--- config.mk ---
export PLATFORM = ihp-sg13g2
export DESIGN_NAME = imm_ext_pipe
export DESIGN_NICKNAME = d
export VERILOG_FILES = /design/src/rtl/ext_pkg.sv /design/src/rtl/imm_decode.sv /design/src/rtl/imm_ext_pipe.sv
export SDC_FILE = /design/constraint.sdc
export NUM_CORES = 1
export LEC_CHECK = 0
export BUFFER_PORTS_ARGS = -buffer_cell sg13g2_buf_2
export CAP_MARGIN = 10
export CELL_PAD_IN_SITES_DETAIL_PLACEMENT = 1
export CELL_PAD_IN_SITES_GLOBAL_PLACEMENT = 1
export CORE_MARGIN = 20
export CORE_UTILIZATION = 49
export DETAILED_ROUTE_END_ITERATION = 16
export PLACE_DENSITY = 0.87
export REMOVE_ABC_BUFFERS = 1
export SLEW_MARGIN = 20
export SYNTH_ARGS = -nofsm -noshare
export SYNTH_HDL_FRONTEND = slang
export SYNTH_HIERARCHICAL = 1
export SYNTH_SLANG_ARGS = --single-unit
--- constraint.sdc ---
create_clock -name clk -period 1.7 [get_ports clk]
set_input_delay 0.34 -clock clk [delete_from_list [all_inputs] [get_ports clk]]
set_output_delay 0.34 -clock clk [all_outputs]
set_load 0.02 [all_outputs]
--- src/rtl/ext_pkg.sv ---
// Shared definitions for the immediate extender: format codes, occupancy
// states of the output skid buffer and the XLEN legality helper.
package ext_pkg;

  localparam logic [2:0] EXT_I  = 3'b000;
  localparam logic [2:0] EXT_IU = 3'b001;
  localparam logic [2:0] EXT_S  = 3'b010;
  localparam logic [2:0] EXT_SB = 3'b011;
  localparam logic [2:0] EXT_UJ = 3'b100;
  localparam logic [2:0] EXT_U  = 3'b101;
  localparam logic [2:0] EXT_Z  = 3'b110;
  localparam logic [2:0] EXT_SH = 3'b111;

  typedef enum logic [1:0] {
    OCC_EMPTY = 2'd0,
    OCC_ONE   = 2'd1,
    OCC_TWO   = 2'd2
  } occ_e;

  function automatic bit xlen_legal(input int xlen);
    return (xlen == 32) || (xlen == 64);
  endfunction

endpackage

--- src/rtl/imm_decode.sv ---
// Combinational immediate extraction: (instr, extop) -> XLEN-wide immediate
// plus the illegal-shamt flag. Every format is built at 64 bits, then sized.
module imm_decode
  import ext_pkg::*;
#(
  parameter int XLEN    = 32,
  parameter bit ALIGNED = 1'b1
) (
  input  logic [31:0]     i_instr,
  input  logic [2:0]      i_extop,
  output logic [XLEN-1:0] o_imm,
  output logic            o_illegal
);

  logic        w_s;
  logic [63:0] w_imm64;
  logic        w_unused;

  assign w_s = i_instr[31];

  // NOTE: every output of an always_comb gets a default first, so no path
  // through the case can leave a signal unassigned and infer a latch.
  always_comb begin
    w_imm64   = '0;
    o_illegal = 1'b0;
    case (i_extop)
      EXT_I:  w_imm64 = {{52{w_s}}, i_instr[31:20]};
      EXT_IU: w_imm64 = {52'b0, i_instr[31:20]};
      EXT_S:  w_imm64 = {{52{w_s}}, i_instr[31:25], i_instr[11:7]};
      EXT_SB: begin
        if (ALIGNED)
          w_imm64 = {{51{w_s}}, w_s, i_instr[7], i_instr[30:25], i_instr[11:8], 1'b0};
        else
          w_imm64 = {{52{w_s}}, w_s, i_instr[7], i_instr[30:25], i_instr[11:8]};
      end
      EXT_UJ: begin
        if (ALIGNED)
          w_imm64 = {{43{w_s}}, w_s, i_instr[19:12], i_instr[20], i_instr[30:21], 1'b0};
        else
          w_imm64 = {{44{w_s}}, w_s, i_instr[19:12], i_instr[20], i_instr[30:21]};
      end
      EXT_U: begin
        if (ALIGNED)
          w_imm64 = {{32{w_s}}, i_instr[31:12], 12'b0};
        else
          w_imm64 = {44'b0, i_instr[31:12]};
      end
      EXT_Z:  w_imm64 = {59'b0, i_instr[19:15]};
      EXT_SH: begin
        // RV32 shifts only take 5 bits; a set bit 25 is an out-of-range shamt.
        if (XLEN == 64) begin
          w_imm64 = {58'b0, i_instr[25:20]};
        end else begin
          w_imm64   = {59'b0, i_instr[24:20]};
          o_illegal = i_instr[25];
        end
      end
      default: w_imm64 = '0;
    endcase
  end

  assign o_imm = w_imm64[XLEN-1:0];

  // Opcode bits and the upper half at XLEN=32 are intentionally not used.
  assign w_unused = ^{i_instr[6:0], w_imm64};

endmodule

--- src/rtl/imm_ext_pipe.sv ---
// Pipelined immediate generator: decodes on accept, holds results in a
// main + skid register pair so in_ready never depends on out_ready.
module imm_ext_pipe
  import ext_pkg::*;
#(
  parameter int XLEN    = 32,
  parameter bit ALIGNED = 1'b1,
  parameter int TAG_W   = 8
) (
  input  logic             clk,
  input  logic             rstn,
  input  logic             flush,
  input  logic             in_valid,
  output logic             in_ready,
  input  logic [31:0]      instr,
  input  logic [2:0]       extop,
  input  logic [TAG_W-1:0] in_tag,
  output logic             out_valid,
  input  logic             out_ready,
  output logic [XLEN-1:0]  imm,
  output logic [TAG_W-1:0] out_tag,
  output logic             illegal
);

  generate
    if (!xlen_legal(XLEN)) begin : g_bad_xlen
      $error("imm_ext_pipe: XLEN must be 32 or 64");
    end
  endgenerate

  occ_e             r_state;
  occ_e             w_state_nxt;
  logic             w_accept;
  logic             w_drain;
  logic             w_load_main;
  logic             w_load_skid;
  logic             w_skid_to_main;

  logic [XLEN-1:0]  w_dec_imm;
  logic             w_dec_ill;

  logic [XLEN-1:0]  r_main_imm;
  logic [TAG_W-1:0] r_main_tag;
  logic             r_main_ill;
  logic [XLEN-1:0]  r_skid_imm;
  logic [TAG_W-1:0] r_skid_tag;
  logic             r_skid_ill;

  imm_decode #(
    .XLEN    (XLEN),
    .ALIGNED (ALIGNED)
  ) u_decode (
    .i_instr   (instr),
    .i_extop   (extop),
    .o_imm     (w_dec_imm),
    .o_illegal (w_dec_ill)
  );

  // Both handshake outputs decode straight from the state register.
  assign in_ready  = (r_state != OCC_TWO);
  assign out_valid = (r_state != OCC_EMPTY);
  assign w_accept  = in_valid && in_ready;
  assign w_drain   = out_valid && out_ready;

  always_comb begin
    w_state_nxt    = r_state;
    w_load_main    = 1'b0;
    w_load_skid    = 1'b0;
    w_skid_to_main = 1'b0;
    if (flush) begin
      w_state_nxt = OCC_EMPTY;
    end else begin
      case (r_state)
        OCC_EMPTY: begin
          if (w_accept) begin
            w_state_nxt = OCC_ONE;
            w_load_main = 1'b1;
          end
        end
        OCC_ONE: begin
          if (w_accept && w_drain) begin
            w_load_main = 1'b1;
          end else if (w_accept) begin
            w_state_nxt = OCC_TWO;
            w_load_skid = 1'b1;
          end else if (w_drain) begin
            w_state_nxt = OCC_EMPTY;
          end
        end
        OCC_TWO: begin
          if (w_drain) begin
            w_state_nxt    = OCC_ONE;
            w_skid_to_main = 1'b1;
          end
        end
        default: w_state_nxt = OCC_EMPTY;
      endcase
    end
  end

  // NOTE: sequential state uses non-blocking assignments so every register
  // samples the pre-edge values regardless of statement order.
  always_ff @(posedge clk) begin
    if (!rstn) begin
      r_state <= OCC_EMPTY;
    end else begin
      r_state <= w_state_nxt;
    end
  end

  always_ff @(posedge clk) begin
    if (!rstn) begin
      r_main_imm <= '0;
      r_main_tag <= '0;
      r_main_ill <= 1'b0;
      r_skid_imm <= '0;
      r_skid_tag <= '0;
      r_skid_ill <= 1'b0;
    end else begin
      if (w_load_main) begin
        r_main_imm <= w_dec_imm;
        r_main_tag <= in_tag;
        r_main_ill <= w_dec_ill;
      end else if (w_skid_to_main) begin
        r_main_imm <= r_skid_imm;
        r_main_tag <= r_skid_tag;
        r_main_ill <= r_skid_ill;
      end
      if (w_load_skid) begin
        r_skid_imm <= w_dec_imm;
        r_skid_tag <= in_tag;
        r_skid_ill <= w_dec_ill;
      end
    end
  end

  assign imm     = r_main_imm;
  assign out_tag = r_main_tag;
  assign illegal = r_main_ill;

endmodule

==> flow_summary_export.csv, run 1 <==
group,metric,value,unit
outcome,status,"complete, but fails checks",
outcome,violations,"fanout limit",
detailed_routing,vias_per_cell,5.68,
logic_synthesis,yosys.area.top_type,"dfrbpq_1",
setup_path,endpoint_kind,"flop",
clock_tree,cts_sinks,84,
setup_path,cp_data_required_time,1.91,ns
layout,diodes,0,
global_route,grt_max_degree,17,
placed_design,numPortBuffers,83,
detailed_routing,dr.max_layer_used,"Metal5",
setup_path,r2r_cells,6,
timing,worst_pin_slew,0.398,ns
floorplan,rows,33,
setup_path,worstReg2RegStart,"r_state[1]",
timing,rsz0062_at_grt,"false",
global_route,grt_overflow,0,
logic_synthesis,syn-cell-area,8330,µm²
timing,slew_headroom,84.1,%
clock_tree,root_buffer,"buf_4",
pwr,power,4.33,mW
logic_synthesis,syn_area_per_cell,17.4,µm²
setup_path,start_kind,"flop",
flow_run,max_cap_viol_count,0,
timing,hold_viol,0,
setup_path,critPathKind,"reg -> reg",
global_route,track_usage,8.35,%
hold_path,hold_path.class,"in -> reg",
detailed_routing,num_vias,3967,
floorplan,die_w,170,µm
detailed_routing,drt-metal2-wl,9530,µm
layout,drive_gt1_share,17.2,%
layout,nets,737,
floorplan,coreArea,16200,µm²
clock_tree,htreeDepth,4,
global_route,grt_pass1_vias,4328,
setup_path,worstPathMaxFanout,8,
floorplan,initial_utilization,51.3,%
logic_synthesis,ys_warn_count,4,
clock_tree,clock_tree.buffer_depth,2,
detailed_routing,drc,0,
placed_design,globalplace.congestion,0.532,
hold_path,hold_depth,2,
logic_synthesis,ys_seq_elements,84,
detailed_routing,wire_per_inst,25.1,µm
logic_synthesis,synth_cells,478,
placed_design,dp_hpwl,13900,µm
clock_tree,clk_pin_slew,0.04,ns
global_route,grt_pass1_wl,27900,µm
logic_synthesis,synth_ff_type,"dfrbpq_1",
floorplan,fp.dieH,170,µm
pwr,power.density,441,nW/µm²
detailed_routing,wl_metal3,7860,µm
clock_tree,postCtsSetupBuffers,0,
timing,finalCritPeriodShare,76.1,%
clock_tree,clk_latency,0.34,ns
timing,drv_fanout,1,
pwr,p_leak,363,nW
detailed_routing,ant_nets,0,
layout,area_growth_syn_to_layout,18.0,%
hold_path,hold_end,"r_state[1]",
logic_synthesis,yosysTopAreaCellShare,49.4,%
setup_path,crit_arrival,1.50,ns
timing,fin_crit,1.29,ns
global_route,antenna_found_initial,0,
clock_tree,cts_buffers,17,
clock_tree,cts_resized,0,
timing,fin_skew,0.00725,ns
detailed_routing,wl,17500,µm
setup_path,reg2reg_to,"imm[26]",
timing,max_freq,773,MHz
logic_synthesis,synth.distinct_cells,30,
logic_synthesis,ys_seq_area_share,49.4,%
floorplan,n_tap_cell,0,
floorplan,fp.dieArea,29000,µm²
timing,final.setup.tns,0,ns
placed_design,preCtsSetupSlack,0.230,ns
detailed_routing,wl_metal4,134,µm
timing,fin_ws,0.406,ns
floorplan,ioPinCount,91,
layout,final_common_cell,"buf_2",
timing,slew_viol_final,0,
detailed_routing,drt_iter0_drc,167,
clock_tree,holdBufCountCts,0,
clock_tree,cts_tree,"done",
setup_path,r2r_slack,0.41,ns
timing,finalSetupViolations,0,
detailed_routing,drt_pass1_iterations,4,
logic_synthesis,synthTopCellsByArea,"dfrbpq_1, a21oi_1, buf_8, nand3b_1, a22oi_1",
pwr,peakVddDrop,6.07,mV
hold_path,hp-start,"out_ready",
layout,layout_common_cells,"buf_2, a21oi_1, dfrbpq_1, tiehi",
layout,final_util,60.6,%
-- cells in the mapped netlist, types with 4 or more instances --
library cell	instances
o21ai_1	13
buf_8	30
nor3_1	5
a21oi_1	93
nor4_1	4
and2_1	7
dfrbpq_1	84
nand2b_1	45
a22oi_1	43
nand2_1	56
nor2_1	11
nor2b_1	4
a21o_1	8
buf_1	8
inv_1	4
nand3b_1	42
-- through the flow --
step	instances	cell area [µm²]	hold slack (ns)
floorplan	518	8080	0.285
global placement	670	9370	0.291
detailed placement	670	9370	0.301
CTS	699	9820	0.160
global route	699	9820	0.157
finish	699	9820	0.174
-- cell type report --
class,count,area (µm²)
fillers,1141,6400
inverters,5,32.7
multi-input cells,345,3320
clock inverters,12,65.3
clock buffers,17,392
flip-flops and latches,84,4120
repair buffers,152,1290
tie cells,84,610
-- how the worst max path moves through the flow --
stage | start | end | slack [ns] | cells after the start
floorplan | out_ready | r_skid_ill | -0.27 | 4
global placement | in_valid | imm[10] | 0.29 | 7
detailed placement | in_valid | imm[10] | 0.23 | 7
CTS | r_state[1] | imm[2] | 0.40 | 6
global route | r_state[0] | imm[14] | 0.31 | 6
finish | r_state[1] | imm[26] | 0.41 | 6
-- critical path: stages, from the launching register on --
cell      delay [ns]
dfrbpq_1        0.22
nor2b_2         0.15
and3_1          0.27
buf_2           0.18
buf_1           0.16
a22oi_1         0.10
a21oi_1         0.08
-- registers in the layout (all words and copies together), names as in the netlist --
register / flops
imm: 32
r_skid_imm: 32
out_tag: 8
r_skid_tag: 8
r_state: 2
illegal: 1
r_skid_ill: 1
-- logic make-up (layout without fill, tap and decap cells) --
| group | count (synthesis) | in the layout | synth area share [%] |
|---|---|---|---|
| multiplexers | 1 | 1 | 0.218 |
| AND/OR/NAND/NOR | 186 | 186 | 21.1 |
| flip-flops | 84 | 84 | 49.4 |
| buffers and inverters | 48 | 186 | 10.6 |
| AO/OA/AOI/OAI | 158 | 158 | 18.6 |
| other | 1 | 84 | 0.0872 |
-- power by group --
part	switching (mW)	internal (mW)	total [mW]
registers	0.0159	2.73	2.74
clock network	0.541	0.731	1.27
logic	0.202	0.115	0.317
-- layer usage --
metal	GRT usage [%]	up-vias
Metal1	-	2100
Metal2	20.7	1833
Metal3	13.5	32
Metal4	0	2
Metal5	0	-
No activity file was read; power rests on OpenSTA's default activity.
==> run 2, diff against run 1 <==
- CORE_UTILIZATION: 49 -> 41
- PLACE_DENSITY: 0.87 -> 0.77
- clock period: 1.7 -> 1.07 ns (I/O delays scaled with it)
==> run 2 against run 1 <==
Against the previous run: the flow finishes with violations (fanout limit, setup timing); hold slack got worse by 0.074 ns; sequential power increased by 59%; count of clock-buffer cells in the layout unchanged; first-iteration DRC count increased by 5.4%; via count increased by 6.9%; design area increased by 21%; sequential cell count unchanged; maximum frequency increased by 20%; die area increased by 15%.
==> flow_summary_export.csv, run 2 (synthesis gave the netlist of run 1 again) <==
group,metric,value,unit
global_route,grt_overflow,0,
pwr,power.density,704,nW/µm²
setup_path,endpoint_kind,"flop",
placed_design,globalplace.congestion,0.549,
setup_path,worstPathMaxFanout,7,
layout,area_growth_syn_to_layout,42.3,%
floorplan,ioPinCount,91,
floorplan,initial_utilization,43.1,%
clock_tree,root_buffer,"buf_8",
detailed_routing,wl_metal3,8430,µm
placed_design,numPortBuffers,83,
detailed_routing,drt_pass1_iterations,4,
timing,fin_ws,-0.00751,ns
clock_tree,holdBufCountCts,0,
clock_tree,clk_pin_slew,0.03,ns
timing,hold_viol,0,
timing,finalSetupViolations,4,
timing,hold_slack,0.101,ns
detailed_routing,num_vias,4241,
detailed_routing,drt-metal2-wl,11800,µm
clock_tree,clk_latency,0.29,ns
detailed_routing,wire_per_inst,27.2,µm
clock_tree,htreeDepth,4,
detailed_routing,wl,20500,µm
layout,layout_common_cells,"buf_2, tiehi, dfrbpq_1",
layout,design_area,11800,µm²
floorplan,fp.dieArea,33300,µm²
timing,fin_crit,1.08,ns
layout,drive_gt1_share,30.7,%
detailed_routing,ant_nets,0,
flow_run,max_cap_viol_count,0,
floorplan,coreArea,19300,µm²
layout,fillers,1275,
global_route,track_usage,8.02,%
global_route,antenna_found_initial,0,
detailed_routing,wl_metal4,301,µm
global_route,grt_max_degree,17,
floorplan,die_w,183,µm
outcome,violations,"fanout limit, setup timing",
timing,final.setup.tns,-0.0222,ns
pwr,power,8.34,mW
setup_path,critPathKind,"reg -> reg",
floorplan,rows,36,
layout,fin_cells,753,
clock_tree,clock_tree.buffer_depth,2,
placed_design,preCtsSetupSlack,-0.263,ns
clock_tree,cts_sinks,84,
setup_path,cp_data_required_time,1.23,ns
timing,worst_pin_slew,0.329,ns
hold_path,hold_path.class,"in -> reg",
setup_path,start_kind,"flop",
clock_tree,cts_tree,"done",
detailed_routing,drt_iter0_drc,176,
timing,finalCritPeriodShare,101,%
layout,diodes,0,
floorplan,fp.dieH,183,µm
outcome,status,"complete, but fails checks",
clock_tree,cts_buffers,17,
timing,slew_viol_final,0,
pwr,peakVddDrop,12.4,mV
timing,max_freq,928,MHz
pwr,p_leak,483,nW
detailed_routing,vias_per_cell,5.63,
layout,nets,791,
timing,drv_fanout,1,
layout,final_util,61.3,%
timing,slew_headroom,86.9,%
placed_design,postPlaceCellArea,9850,µm²
layout,final_common_cell,"buf_2",
timing,rsz0062_at_grt,"true",
placed_design,dp_cells,698,
global_route,grt_pass1_wl,30700,µm
placed_design,dp_hpwl,15100,µm
timing,fin_skew,0.00402,ns
global_route,grt_pass1_vias,4534,
setup_path,crit_arrival,1.24,ns
detailed_routing,drc,0,
floorplan,n_tap_cell,0,
## run 2: path summary, 6_finish.rpt
path | start | endpoint | slack [ns] | depth (start not counted)
setup reg to reg | r_state[1] | r_skid_imm[10] | -0.008 | 9
setup / recovery | r_state[1] | r_skid_imm[10] | -0.008 | 9
hold / removal | in_tag[2] | r_skid_tag[2] | 0.10 | 3
hold reg to reg | r_skid_imm[27] | r_skid_imm[27] | 0.30 | 2
## run 2: final cells by class
| class | instances | area, µm² | share of cell area, % |
|---|---|---|---|
| clock buffers | 17 | 749 | 6.33 |
| clock inverters | 12 | 65.3 | 0.551 |
| inverters | 5 | 34.5 | 0.291 |
| multi-input cells | 345 | 3560 | 30.0 |
| flip-flops and latches | 84 | 4120 | 34.8 |
| tie cells | 84 | 610 | 5.15 |
| repair buffers | 206 | 2710 | 22.9 |
## run 2: layer usage
layer / GRT usage, % / vias up / share of wire, %
Metal5: 0 / - / 0
Metal4: 0 / 0 / 1.5
Metal2: 20.9 / 1982 / 57
Metal3: 12.2 / 46 / 41
Metal1: - / 2213 / -
## run 2: power by group
part	total [mW]	internal, mW	switching (mW)
Clock	3.32	2.27	1.05
Sequential	4.37	4.34	0.0245
Combinational	0.646	0.274	0.371
## run 2: worst max-delay path: stages (launching register included)
cell	delay (ns)
dfrbpq_2	0.19
nand2b_1	0.09
buf_1	0.08
nor3_2	0.10
buf_2	0.11
buf_8	0.08
buf_16	0.08
buf_8	0.08
nand2_2	0.05
a21oi_2	0.08
## run 2: repair_timing
action | in CTS | in global routing
pin swaps | 2 | 40
setup buffers | 19 | 10
endpoints found under the setup margin | 63 | 81
endpoints found under the hold margin | 0 | 0
resized for setup | 13 | 121
